==> src/rtl/control_unit.sv <==
`default_nettype none
// ----------------------------------------------------------------------------
// control_unit: multi-cycle fetch/execute sequencer driving datapath strobes.
// Revision: 1.0
// ----------------------------------------------------------------------------
module control_unit (
  input  logic       clock,
  input  logic       reset,
  input  logic [4:0] opcode,
  input  logic       mem_rdy,
  output logic       Gra,
  output logic       Grb,
  output logic       Grc,
  output logic       Rin,
  output logic       Rout,
  output logic       BAout,
  output logic       Cout,
  output logic       PCout,
  output logic       PCin,
  output logic       IncPC,
  output logic       MARin,
  output logic       MDRin,
  output logic       MDRout,
  output logic       IRin,
  output logic       Yin,
  output logic       Zin,
  output logic       Zlowout,
  output logic       Read,
  output logic       Write,
  output logic [4:0] alu_op,
  output logic       run
);

  // T1 is split into a first cycle (strobes PCin) and a wait cycle (no PCin),
  // so that every output stays a pure function of state and opcode.
  localparam logic [3:0] S_RST  = 4'd0;
  localparam logic [3:0] S_T0   = 4'd1;
  localparam logic [3:0] S_T1   = 4'd2;
  localparam logic [3:0] S_T1W  = 4'd3;
  localparam logic [3:0] S_T2   = 4'd4;
  localparam logic [3:0] S_T3   = 4'd5;
  localparam logic [3:0] S_T4   = 4'd6;
  localparam logic [3:0] S_T5   = 4'd7;
  localparam logic [3:0] S_T6   = 4'd8;
  localparam logic [3:0] S_T7   = 4'd9;
  localparam logic [3:0] S_HALT = 4'd10;

  localparam logic [4:0] OP_LD   = 5'b00000;
  localparam logic [4:0] OP_LDI  = 5'b00001;
  localparam logic [4:0] OP_ST   = 5'b00010;
  localparam logic [4:0] OP_ADD  = 5'b00011;
  localparam logic [4:0] OP_SUB  = 5'b00100;
  localparam logic [4:0] OP_AND  = 5'b00101;
  localparam logic [4:0] OP_OR   = 5'b00110;
  localparam logic [4:0] OP_ADDI = 5'b01100;
  localparam logic [4:0] OP_ANDI = 5'b01101;
  localparam logic [4:0] OP_ORI  = 5'b01110;
  localparam logic [4:0] OP_HALT = 5'b11011;

  logic [3:0] state;
  logic [3:0] state_nxt;
  logic       is_r;
  logic       is_imm;
  logic       is_ldi;
  logic       is_ld;
  logic       is_st;
  logic       is_halt;
  logic [4:0] imm_alu;

  assign is_r    = (opcode == OP_ADD) || (opcode == OP_SUB) ||
                   (opcode == OP_AND) || (opcode == OP_OR);
  assign is_imm  = (opcode == OP_ADDI) || (opcode == OP_ANDI) || (opcode == OP_ORI);
  assign is_ldi  = (opcode == OP_LDI);
  assign is_ld   = (opcode == OP_LD);
  assign is_st   = (opcode == OP_ST);
  assign is_halt = (opcode == OP_HALT);

  always_comb begin
    case (opcode)
      OP_ANDI: imm_alu = OP_AND;
      OP_ORI:  imm_alu = OP_OR;
      default: imm_alu = OP_ADD;
    endcase
  end

  always_ff @(posedge clock) begin
    if (reset) state <= S_RST;
    else       state <= state_nxt;
  end

  always_comb begin
    state_nxt = S_RST;
    case (state)
      S_RST:  state_nxt = S_T0;
      S_T0:   state_nxt = S_T1;
      S_T1,
      S_T1W:  state_nxt = mem_rdy ? S_T2 : S_T1W;
      S_T2:   state_nxt = S_T3;
      S_T3: begin
        if (is_halt)                                    state_nxt = S_HALT;
        else if (is_r || is_imm || is_ldi || is_ld || is_st) state_nxt = S_T4;
        else                                            state_nxt = S_T0;
      end
      S_T4:   state_nxt = S_T5;
      S_T5:   state_nxt = (is_ld || is_st) ? S_T6 : S_T0;
      S_T6: begin
        if (is_ld)      state_nxt = mem_rdy ? S_T7 : S_T6;
        else if (is_st) state_nxt = S_T7;
        else            state_nxt = S_T0;
      end
      S_T7: begin
        if (is_st) state_nxt = mem_rdy ? S_T0 : S_T7;
        else       state_nxt = S_T0;
      end
      S_HALT: state_nxt = S_HALT;
      default: state_nxt = S_RST;
    endcase
  end

  always_comb begin
    Gra = 1'b0; Grb = 1'b0; Grc = 1'b0; Rin = 1'b0; Rout = 1'b0;
    BAout = 1'b0; Cout = 1'b0; PCout = 1'b0; PCin = 1'b0; IncPC = 1'b0;
    MARin = 1'b0; MDRin = 1'b0; MDRout = 1'b0; IRin = 1'b0; Yin = 1'b0;
    Zin = 1'b0; Zlowout = 1'b0; Read = 1'b0; Write = 1'b0;
    alu_op = 5'b00000;
    run = (state != S_RST) && (state != S_HALT);
    case (state)
      S_T0: begin
        PCout = 1'b1; MARin = 1'b1; IncPC = 1'b1; Zin = 1'b1; alu_op = OP_ADD;
      end
      S_T1: begin
        Zlowout = 1'b1; PCin = 1'b1; Read = 1'b1; MDRin = 1'b1;
      end
      S_T1W: begin
        Zlowout = 1'b1; Read = 1'b1; MDRin = 1'b1;
      end
      S_T2: begin
        MDRout = 1'b1; IRin = 1'b1;
      end
      S_T3: begin
        if (is_r || is_imm) begin
          Grb = 1'b1; Rout = 1'b1; Yin = 1'b1;
        end else if (is_ldi || is_ld || is_st) begin
          Grb = 1'b1; BAout = 1'b1; Yin = 1'b1;
        end
      end
      S_T4: begin
        if (is_r) begin
          Grc = 1'b1; Rout = 1'b1; Zin = 1'b1; alu_op = opcode;
        end else if (is_imm) begin
          Cout = 1'b1; Zin = 1'b1; alu_op = imm_alu;
        end else if (is_ldi || is_ld || is_st) begin
          Cout = 1'b1; Zin = 1'b1; alu_op = OP_ADD;
        end
      end
      S_T5: begin
        if (is_ld || is_st) begin
          Zlowout = 1'b1; MARin = 1'b1;
        end else if (is_r || is_imm || is_ldi) begin
          Zlowout = 1'b1; Gra = 1'b1; Rin = 1'b1;
        end
      end
      S_T6: begin
        if (is_ld) begin
          Read = 1'b1; MDRin = 1'b1;
        end else if (is_st) begin
          Gra = 1'b1; Rout = 1'b1; MDRin = 1'b1;
        end
      end
      S_T7: begin
        if (is_ld) begin
          MDRout = 1'b1; Gra = 1'b1; Rin = 1'b1;
        end else if (is_st) begin
          Write = 1'b1;
        end
      end
      default: ;
    endcase
  end

endmodule
`default_nettype wire
==> config.mk <==
export PLATFORM = asap7
export DESIGN_NAME = control_unit
export DESIGN_NICKNAME = d
export VERILOG_FILES = /design/src/rtl/control_unit.sv
export SDC_FILE = /design/constraint.sdc
export NUM_CORES = 1
export LEC_CHECK = 0
export BUFFER_PORTS_ARGS = -buffer_cell BUFx2_ASAP7_75t_R
export CAP_MARGIN = 5
export CORE_MARGIN = 1.5
export CORE_UTILIZATION = 55
export CORNER = TC
export CTS_BUF_LIST = BUFx2_ASAP7_75t_R
export CTS_CLUSTER_SIZE = 25
export DETAILED_ROUTE_END_ITERATION = 12
export GPL_TIMING_DRIVEN = 0
export HOLD_SLACK_MARGIN = 12.0
export PLACE_DENSITY = 0.86
export RECOVER_POWER = 25
export SLEW_MARGIN = 20
export SYNTH_ARGS = -nofsm -noshare
export SYNTH_HDL_FRONTEND = slang
export SYNTH_SLANG_ARGS = --single-unit
==> constraint.sdc <==
# times in ps, capacitances in fF
create_clock -name clock -period 440 [get_ports clock]
set_clock_uncertainty 10 [all_clocks]
set_input_delay 44 -clock clock [delete_from_list [all_inputs] [get_ports clock]]
set_output_delay 44 -clock clock [all_outputs]
set_load 0.5 [all_outputs]
# After elaboration in Yosys (flattened, before gate mapping)

Cells that the tools add are included.

Add/subtract/negate cells: 0
Multipliers: 0
Divide/modulo/power cells: 0
Order comparisons: 0
Eq/ne operators: 21
Shift operators: 0
Mux-type cells: 48
Bitwise gates (word level): 0
Reductions and logical operators: 17

Operators with widths:

| kind                                                 | count |
|---|---|
| case mux 4 bit (10 select lines)                     | 1 |
| 2-to-1 mux 1 bit                                     | 25 |
| 2-to-1 mux 4 bit                                     | 6 |
| equality test 4 x 3 -> 1 bit (second input constant) | 4 |
| equality test 5 x 3 -> 1 bit (second input constant) | 3 |
| equality test 5 x 4 -> 1 bit (second input constant) | 3 |
| case mux 1 bit (2 select lines)                      | 7 |
| equality test 4 bit (second input constant)          | 3 |
| logical OR 1 bit                                     | 12 |
| equality test 5 x 2 -> 1 bit (second input constant) | 2 |
| 2-to-1 mux 5 bit                                     | 2 |
| case mux 5 bit (2 select lines)                      | 1 |
| equality test 4 x 2 -> 1 bit (second input constant) | 2 |
| 2-to-1 mux 3 bit                                     | 2 |
| case mux 1 bit (3 select lines)                      | 2 |
| case mux 3 bit (2 select lines)                      | 1 |
| equality test 5 x 1 -> 1 bit (second input constant) | 1 |
| equality test 5 bit (second input constant)          | 1 |
| zero test 5 bit                                      | 1 |
| equality test 4 x 1 -> 1 bit (second input constant) | 1 |
| zero test 4 bit                                      | 1 |
| inequality test 4 bit (second input constant)        | 1 |
| nonzero test 4 bit                                   | 1 |
| 2-to-1 mux 2 bit                                     | 1 |
| 2 further kinds                                      | 2 |

Bits in registers: 4
Bits in latches: 0
Memory bits (writable): 0
ROM bits: 0
Bits of input ports: 8
Output and inout bits: 25
Memories kept: 0

# Depth between registers and ports, before layout

Gate-level depths: netlist of run 1.

Depth after elaboration: 11
Gate-level depth with buffers: 5
Depth with buffers taken out: 4

# Worst setup path before layout of run 1

OpenSTA, ideal clock, no wires.

Path type: input -> output
Start: input port opcode[0]
End: output port Gra
Data arrival time: 210.1 ps
Data required time: 386.0 ps
Setup slack: 175.9 ps
Cell stages on the path: 5
Path through: BUFx3 OR4x1 OR5x1 OAI22x1 AO21x2

Word-level cells in the longest chain between the ends: 9
Elaborated cells on any way between the ends: 24

RTL lines:

| item                                                                         | line | RTL |
|---|---|---|
| start, declared                                                              | 9    | `input logic [4:0] opcode,` |
| equality test 5 x 2 -> 1 bit or equality test 5 x 3 -> 1 bit (tied branches) | 70   | `assign is_r = (opcode == OP_ADD) \|\| (opcode == OP_SUB) \|\|` |
| logical OR 1 bit (2 in a row)                                                | 70   |  |
| logical OR 1 bit                                                             | 71   | `(opcode == OP_AND) \|\| (opcode == OP_OR);` |
| logical OR 1 bit (2 in a row)                                                | 159  | `end else if (is_r \|\| is_imm \|\| is_ldi) begin` |
| 2-to-1 mux 1 bit                                                             | 159  |  |
| 2-to-1 mux 1 bit                                                             | 157  | `if (is_ld \|\| is_st) begin` |
| case mux 1 bit (3 select lines) (*)                                          | 127  | `case (state)` |
| end, declared                                                                | 11   | `output logic Gra,` |

Every way passes the cells marked *; elsewhere a longest branch is shown, timed or not.

# Worst setup path after layout of run 1

Start: register state[1]
End: output port Rout

Word-level cells in the longest chain between the ends: 2
Elaborated cells on any way between the ends: 4

RTL lines:

| item                                                                | line | RTL |
|---|---|---|
| start, declared                                                     | 60   | `logic [3:0] state;` |
| start signal, assigned                                              | 88   | `else state <= state_nxt;` |
| equality test 4 bit or equality test 4 x 3 -> 1 bit (tied branches) | 127  |  |
| case mux 1 bit (3 select lines) (*)                                 | 127  |  |
| end, declared                                                       | 15   | `output logic Rout,` |

Marks and branches as above.

==> results.sh, run 1 <==
export IMPL_worst_path_buf_inv=3
export IMPL_grt_pass1_wl_um=496
export IMPL_fin_area_um2=14.5
export IMPL_finalHoldViolations=0
export IMPL_wl_um=299
export IMPL_cts_setup_buffers=0
export IMPL_path_clk_slew_ps=10
export IMPL_initialDrtViolationCount=37
export IMPL_arrival_ps=272
export IMPL_fmax_mhz=3070
export IMPL_synth_area_per_cell_um2=0.101
export IMPL_cts_tree="built"
export IMPL_cpPeakStageDelay_ps=51
export IMPL_switchingPower_mw=0.0583
export IMPL_post_dp_cell_area_um2=14.3
export IMPL_synth_compound_area_frac=0.285
export IMPL_dp_hpwl_um=243
export IMPL_grt_pass1_vias=1033
export IMPL_tightestPinTransition_ps=69.8
export IMPL_ys_warn_count=1
export IMPL_cap_violations=0
export IMPL_hold_path_class="in2reg"
export IMPL_place_ws_ps=143
export IMPL_grt_overflow_total=0
export IMPL_final_common_cell="BUFx2"
export IMPL_required_ps=386
export IMPL_finalSetupViolations=0
export IMPL_fin_nets=153
export IMPL_drc=0
export IMPL_postRouteAntennaNets=0
export IMPL_die_w_um=7.52
export IMPL_maxSlewHeadroom=0.782
export IMPL_rows=16
export IMPL_min_period_ps=326
export IMPL_pwr_share_clk=0.083
export IMPL_post_route_worst_setup_slack_ps=114
export IMPL_p_int_mw=0.0785
export IMPL_cts_buffer_depth=2
export IMPL_clk_latency_ps=35
export IMPL_post_cts_resized=0
export IMPL_worstPathCellList="BUFx2 > INVx1 > AND4x1 > AND4x1 > AO221x1 > BUFx2"
export IMPL_start_util=0.581
export IMPL_cts_num_sinks=4
export IMPL_h_tree_depth=1
export IMPL_switching_share=0.426
export IMPL_area_delta_synth_final_pct=28.8
export IMPL_cp_start_kind="register"
export IMPL_die_h_um=7.52
export IMPL_top_register="state"
export IMPL_synth_ff_latch_count=4
export IMPL_drv_slew=0
export IMPL_root_buffer="BUFx2"
export IMPL_fin_crit_sh=0.740
export IMPL_port_buffers=28
export IMPL_rsz0062_at_grt="false"
export IMPL_tns_ps=0
export IMPL_post_drt_wl_per_cell_um=1.71
export IMPL_status="completed"
export IMPL_dr_pass1_iters=2
export IMPL_synth_comb_area_leader="simple AND/OR/NAND/NOR gates"
export IMPL_syn_area_um2=11.2
export IMPL_vias=1221
export IMPL_ctsHoldBuffers=0
export IMPL_core_area_um2=19.4
export IMPL_via_per_inst=6.98
export IMPL_comb_power_share=0.754
export IMPL_insertedDiodeCount=0
export IMPL_end_kind="output port"
export IMPL_place_congestion=0.516
export IMPL_grt_max_degree=11
export IMPL_yosysSeqAreaShare=0.104
export IMPL_final_cell_mix="BUFx2, INVx1, AND4x1, AO21x1, AND3x1"
export IMPL_ys_types=31
export IMPL_drive_gt1_frac=0.462
export IMPL_leakage_nw=13.0
export IMPL_seqPwrFrac=0.164
export IMPL_dieArea_um2=56.6
export IMPL_syn_inst=111
export IMPL_largest_reg_flops=4
export IMPL_cpMaxStageDelayCell="AND4x1"
export IMPL_critPathTopFamily="simple AND/OR/NAND/NOR gates"
export IMPL_synth_xor_area_share=0.0428
export IMPL_irDropWorstVdd_uv=2840
export IMPL_synthSimpleGateAreaFrac=0.418
export IMPL_crit_fanout=8
export IMPL_numCtsBuffers=3
export IMPL_synthAdderAreaFrac=0
export IMPL_power_density_mw_per_mm2=9450
export IMPL_path_class="reg2out"
export IMPL_grt_usage=0.0645
export IMPL_ios=33
export IMPL_largestRegisters="state: 4 flops"
## layout make-up
class | instances | area, um^2
multi-input cells | 79 | 8.38
fillers | 140 | 4.88
repair buffers | 28 | 2.04
inverters | 13 | 0.569
well taps | 32 | 0.933
plain buffers | 14 | 1.08
tie cells | 2 | 0.0875
clock buffers | 3 | 0.219
flip-flops and latches | 4 | 1.17
## synth_stat cells (all sizes together)
cell	n	share of area
AND2	7	0.054
AND3	8	0.062
AND4	12	0.11
AND5	3	0.031
AO21	11	0.087
AO221	1	0.013
AO32	1	0.010
AO33	1	0.013
AOI211	1	0.016
AOI22	1	0.013
BUF	14	0.096
DFFHQN	4	0.10
INV	13	0.051
NAND2	2	0.016
NOR2	4	0.031
NOR3	1	0.014
OA21	4	0.036
OA211	2	0.021
OA22	1	0.013
OA31	1	0.019
OAI21	3	0.031
OAI22	1	0.013
OR2	1	0.0078
OR3	3	0.023
OR4	3	0.027
OR5	4	0.042
TIELO	1	0.0039
XNOR2	3	0.043
## cell families (layout without fill, tap and decap cells)
group	Yosys count	in the layout
buf+inv	27	58
compound gates	28	28
other cells	1	2
flops	4	4
xor+xnor	3	3
simple gates	48	48
## worst min-delay path, stage by stage
cell and delay, ps:
BUFx2 15, OAI21x1 14, OA21x2 18
## stage by stage
stage                util  instances  power [mW]  hold slack (ps)
floorplan               -        112      0.0960             51.0
global placement    0.736        172       0.124             71.1
detailed placement  0.736        172       0.126             71.4
CTS                 0.748        175       0.137             33.4
global route        0.748        175       0.144             32.9
finish              0.748        175       0.137             33.8
## path summary, 6_finish.rpt
kind              startpoint  endpoint  slack [ps]  cells past startpoint
hold reg to reg     state[3]  state[1]         108                      3
setup reg to reg    state[0]  state[1]         205                      5
hold / removal         reset  state[1]          34                      3
setup / recovery    state[1]      Rout         114                      6
## metal layers
layer | vias up | global-route usage | wire [um]
M1 | 472 | - | -
M2 | 629 | 0.144 | 105
M3 | 101 | 0.126 | 142
M4 | 19 | 0.0244 | 37
M5 | 0 | 0.0190 | 14
M6 | 0 | 0 | 0
M7 | - | 0 | 0
## power groups by stage
stage	clock [mW]	sequential (mW)	combinational, mW
after floorplan	0	0.0217	0.0743
after global placement	0	0.0224	0.102
after detailed placement	0	0.0226	0.103
after CTS	0.0113	0.0223	0.103
after global routing	0.0123	0.0227	0.109
final	0.0113	0.0224	0.103
(Power assumes the default switching activity.)
==> run 2: changes to the inputs <==
CORE_UTILIZATION = 47   (was 55)
PLACE_DENSITY = 0.78   (was 0.86)
clock period = 280 ps   (was 440 ps; I/O delays follow)
==> run 2 against run 1 <==
  * Setup slack worse by 110 ps
  * Worst hold slack lost 15 ps
  * Sequential share of layout area is 0.79 points lower
  * Sequential power is 66% higher
  * Combinational power increased by 100%
  * Highest routed layer unchanged
==> results.sh, run 2 (same netlist as run 1, synthesis figures left out) <==
export IMPL_comb_power_share=0.792
export IMPL_grt_usage=0.0670
export IMPL_tns_ps=0
export IMPL_die_w_um=7.89
export IMPL_post_dp_cell_area_um2=14.3
export IMPL_cts_tree="built"
export IMPL_ios=33
export IMPL_switchingPower_mw=0.106
export IMPL_dp_hpwl_um=250
export IMPL_power_density_mw_per_mm2=16300
export IMPL_grt_pass1_wl_um=524
export IMPL_numCtsBuffers=3
export IMPL_worstReg2RegStart="state[2]"
export IMPL_switching_share=0.400
export IMPL_dp_cells=174
export IMPL_min_period_ps=280
export IMPL_end_kind="output port"
export IMPL_drive_gt1_frac=0.558
export IMPL_post_drt_wl_per_cell_um=1.83
export IMPL_start_util=0.504
export IMPL_holdWs_ps=18.9
export IMPL_r2r_cells=6
export IMPL_maxSlewHeadroom=0.797
export IMPL_cpMaxStageDelayCell="DFFHQNx1"
export IMPL_top_register="state"
export IMPL_path_class="reg2out"
export IMPL_drv_slew=0
export IMPL_min_to="state[3]"
export IMPL_required_ps=242
export IMPL_cts_buffer_depth=2
export IMPL_root_buffer="BUFx2"
export IMPL_grt_max_degree=11
export IMPL_cpPeakStageDelay_ps=63
export IMPL_reg2reg_setup_slack_ps=31
export IMPL_seqPwrFrac=0.140
export IMPL_worstReg2RegEnd="state[0]"
export IMPL_power_mw=0.265
export IMPL_via_per_inst=6.81
export IMPL_h_tree_depth=1
export IMPL_initialDrtViolationCount=32
export IMPL_arrival_ps=242
export IMPL_path_clk_slew_ps=11
export IMPL_status="completed"
export IMPL_rsz0062_at_grt="true"
export IMPL_hold_path_class="in2reg"
export IMPL_grt_overflow_total=0
export IMPL_leakage_nw=16.5
export IMPL_final_common_cell="BUFx2"
export IMPL_core_area_um2=22.3
export IMPL_worstPathCellList="BUFx3 > AND4x2 > AND4x1 > AO221x1 > BUFx3"
export IMPL_min_delay_start="reset"
export IMPL_port_buffers=28
export IMPL_final_util=0.728
export IMPL_final_cell_mix="BUFx2, BUFx3, AND4x1, INVx1, AO21x1"
export IMPL_fin_nets=166
export IMPL_tightestPinTransition_ps=64.9
export IMPL_clk_latency_ps=35
export IMPL_rows=17
export IMPL_final_cells=190
export IMPL_postRouteAntennaNets=0
export IMPL_cp_start_kind="register"
export IMPL_crit_fanout=5
export IMPL_fmax_mhz=3580
export IMPL_cap_violations=0
export IMPL_drc=0
export IMPL_insertedDiodeCount=0
export IMPL_finalHoldViolations=0
export IMPL_pwr_share_clk=0.068
export IMPL_cp_common_cell="BUFx3"
export IMPL_grt_pass1_vias=1164
export IMPL_die_h_um=7.89
export IMPL_fin_crit_sh=0.998
export IMPL_irDropWorstVdd_uv=6670
export IMPL_p_int_mw=0.159
export IMPL_wl_um=347
export IMPL_dr_pass1_iters=2
export IMPL_cts_num_sinks=4
export IMPL_post_route_worst_setup_slack_ps=0.486
export IMPL_fin_area_um2=16.2
export IMPL_vias=1294
export IMPL_largestRegisters="state: 4 flops"
export IMPL_dieArea_um2=62.3
export IMPL_place_ws_ps=8.67
export IMPL_finalSetupViolations=0
export IMPL_largest_reg_flops=4
export IMPL_area_delta_synth_final_pct=44.5
export IMPL_place_congestion=0.491
export IMPL_hold_depth=3
[run 2: changes by cell type in the layout (fill, tap and decap cells not counted), sizes merged]
| cell | before | now |
|---|---|---|
| BUF | 45 | 58 |
[run 2: timing repair]
action                     in CTS  in global routing
hold endpoints to repair        0                  0
setup endpoints to repair       9                  5
setup buffers                   7                  6
pin swaps                       0                  4
gates resized for setup        15                  9
hold buffers                    0                  0
[run 2: cell type report]
cell class | instances | area (um^2)
plain buffers | 14 | 1.43
tie cells | 2 | 0.0875
clock buffers | 3 | 0.219
repair buffers | 41 | 3.22
well taps | 34 | 0.991
multi-input cells | 79 | 8.43
flip-flops and latches | 4 | 1.18
fillers | 124 | 6.07
inverters | 13 | 0.685
[run 2: worst max-delay path by stage]
stage	from	to	slack (ps)	depth (start not counted)
finish	state[3]	Rout	0.5	5
detailed placement	state[1]	Rout	9	6
global route	state[1]	alu_op[0]	-5	6
global placement	state[1]	Rout	10	6
floorplan	state[1]	Rout	44	5
CTS	state[1]	Rout	1	6
[run 2: metal layers]
metal,track usage,routed length (um),vias to the layer above
M1,-,-,498
M7,0,0,-
M5,0.0378,27,0
M6,0,0,0
M4,0.0172,48,24
M2,0.135,106,653
M3,0.136,165,119
[run 2: critical path, delay by kind of cell (launching register included)]
family                 cells  cell delay [ps]
AO/OA/AOI/OAI              1               22
AND/OR/NAND/NOR            2               77
buffers and inverters      2               42
flip-flops                 1               63
[run 2: power by group through the flow]
| stage | registers [mW] | logic, mW | clock network (mW) |
|---|---|---|---|
| after floorplan | 0.0341 | 0.117 | 0 |
| after global placement | 0.0351 | 0.162 | 0 |
| after detailed placement | 0.0353 | 0.163 | 0 |
| after CTS | 0.0366 | 0.187 | 0.0176 |
| after global routing | 0.0376 | 0.218 | 0.0189 |
| final | 0.0371 | 0.209 | 0.0180 |
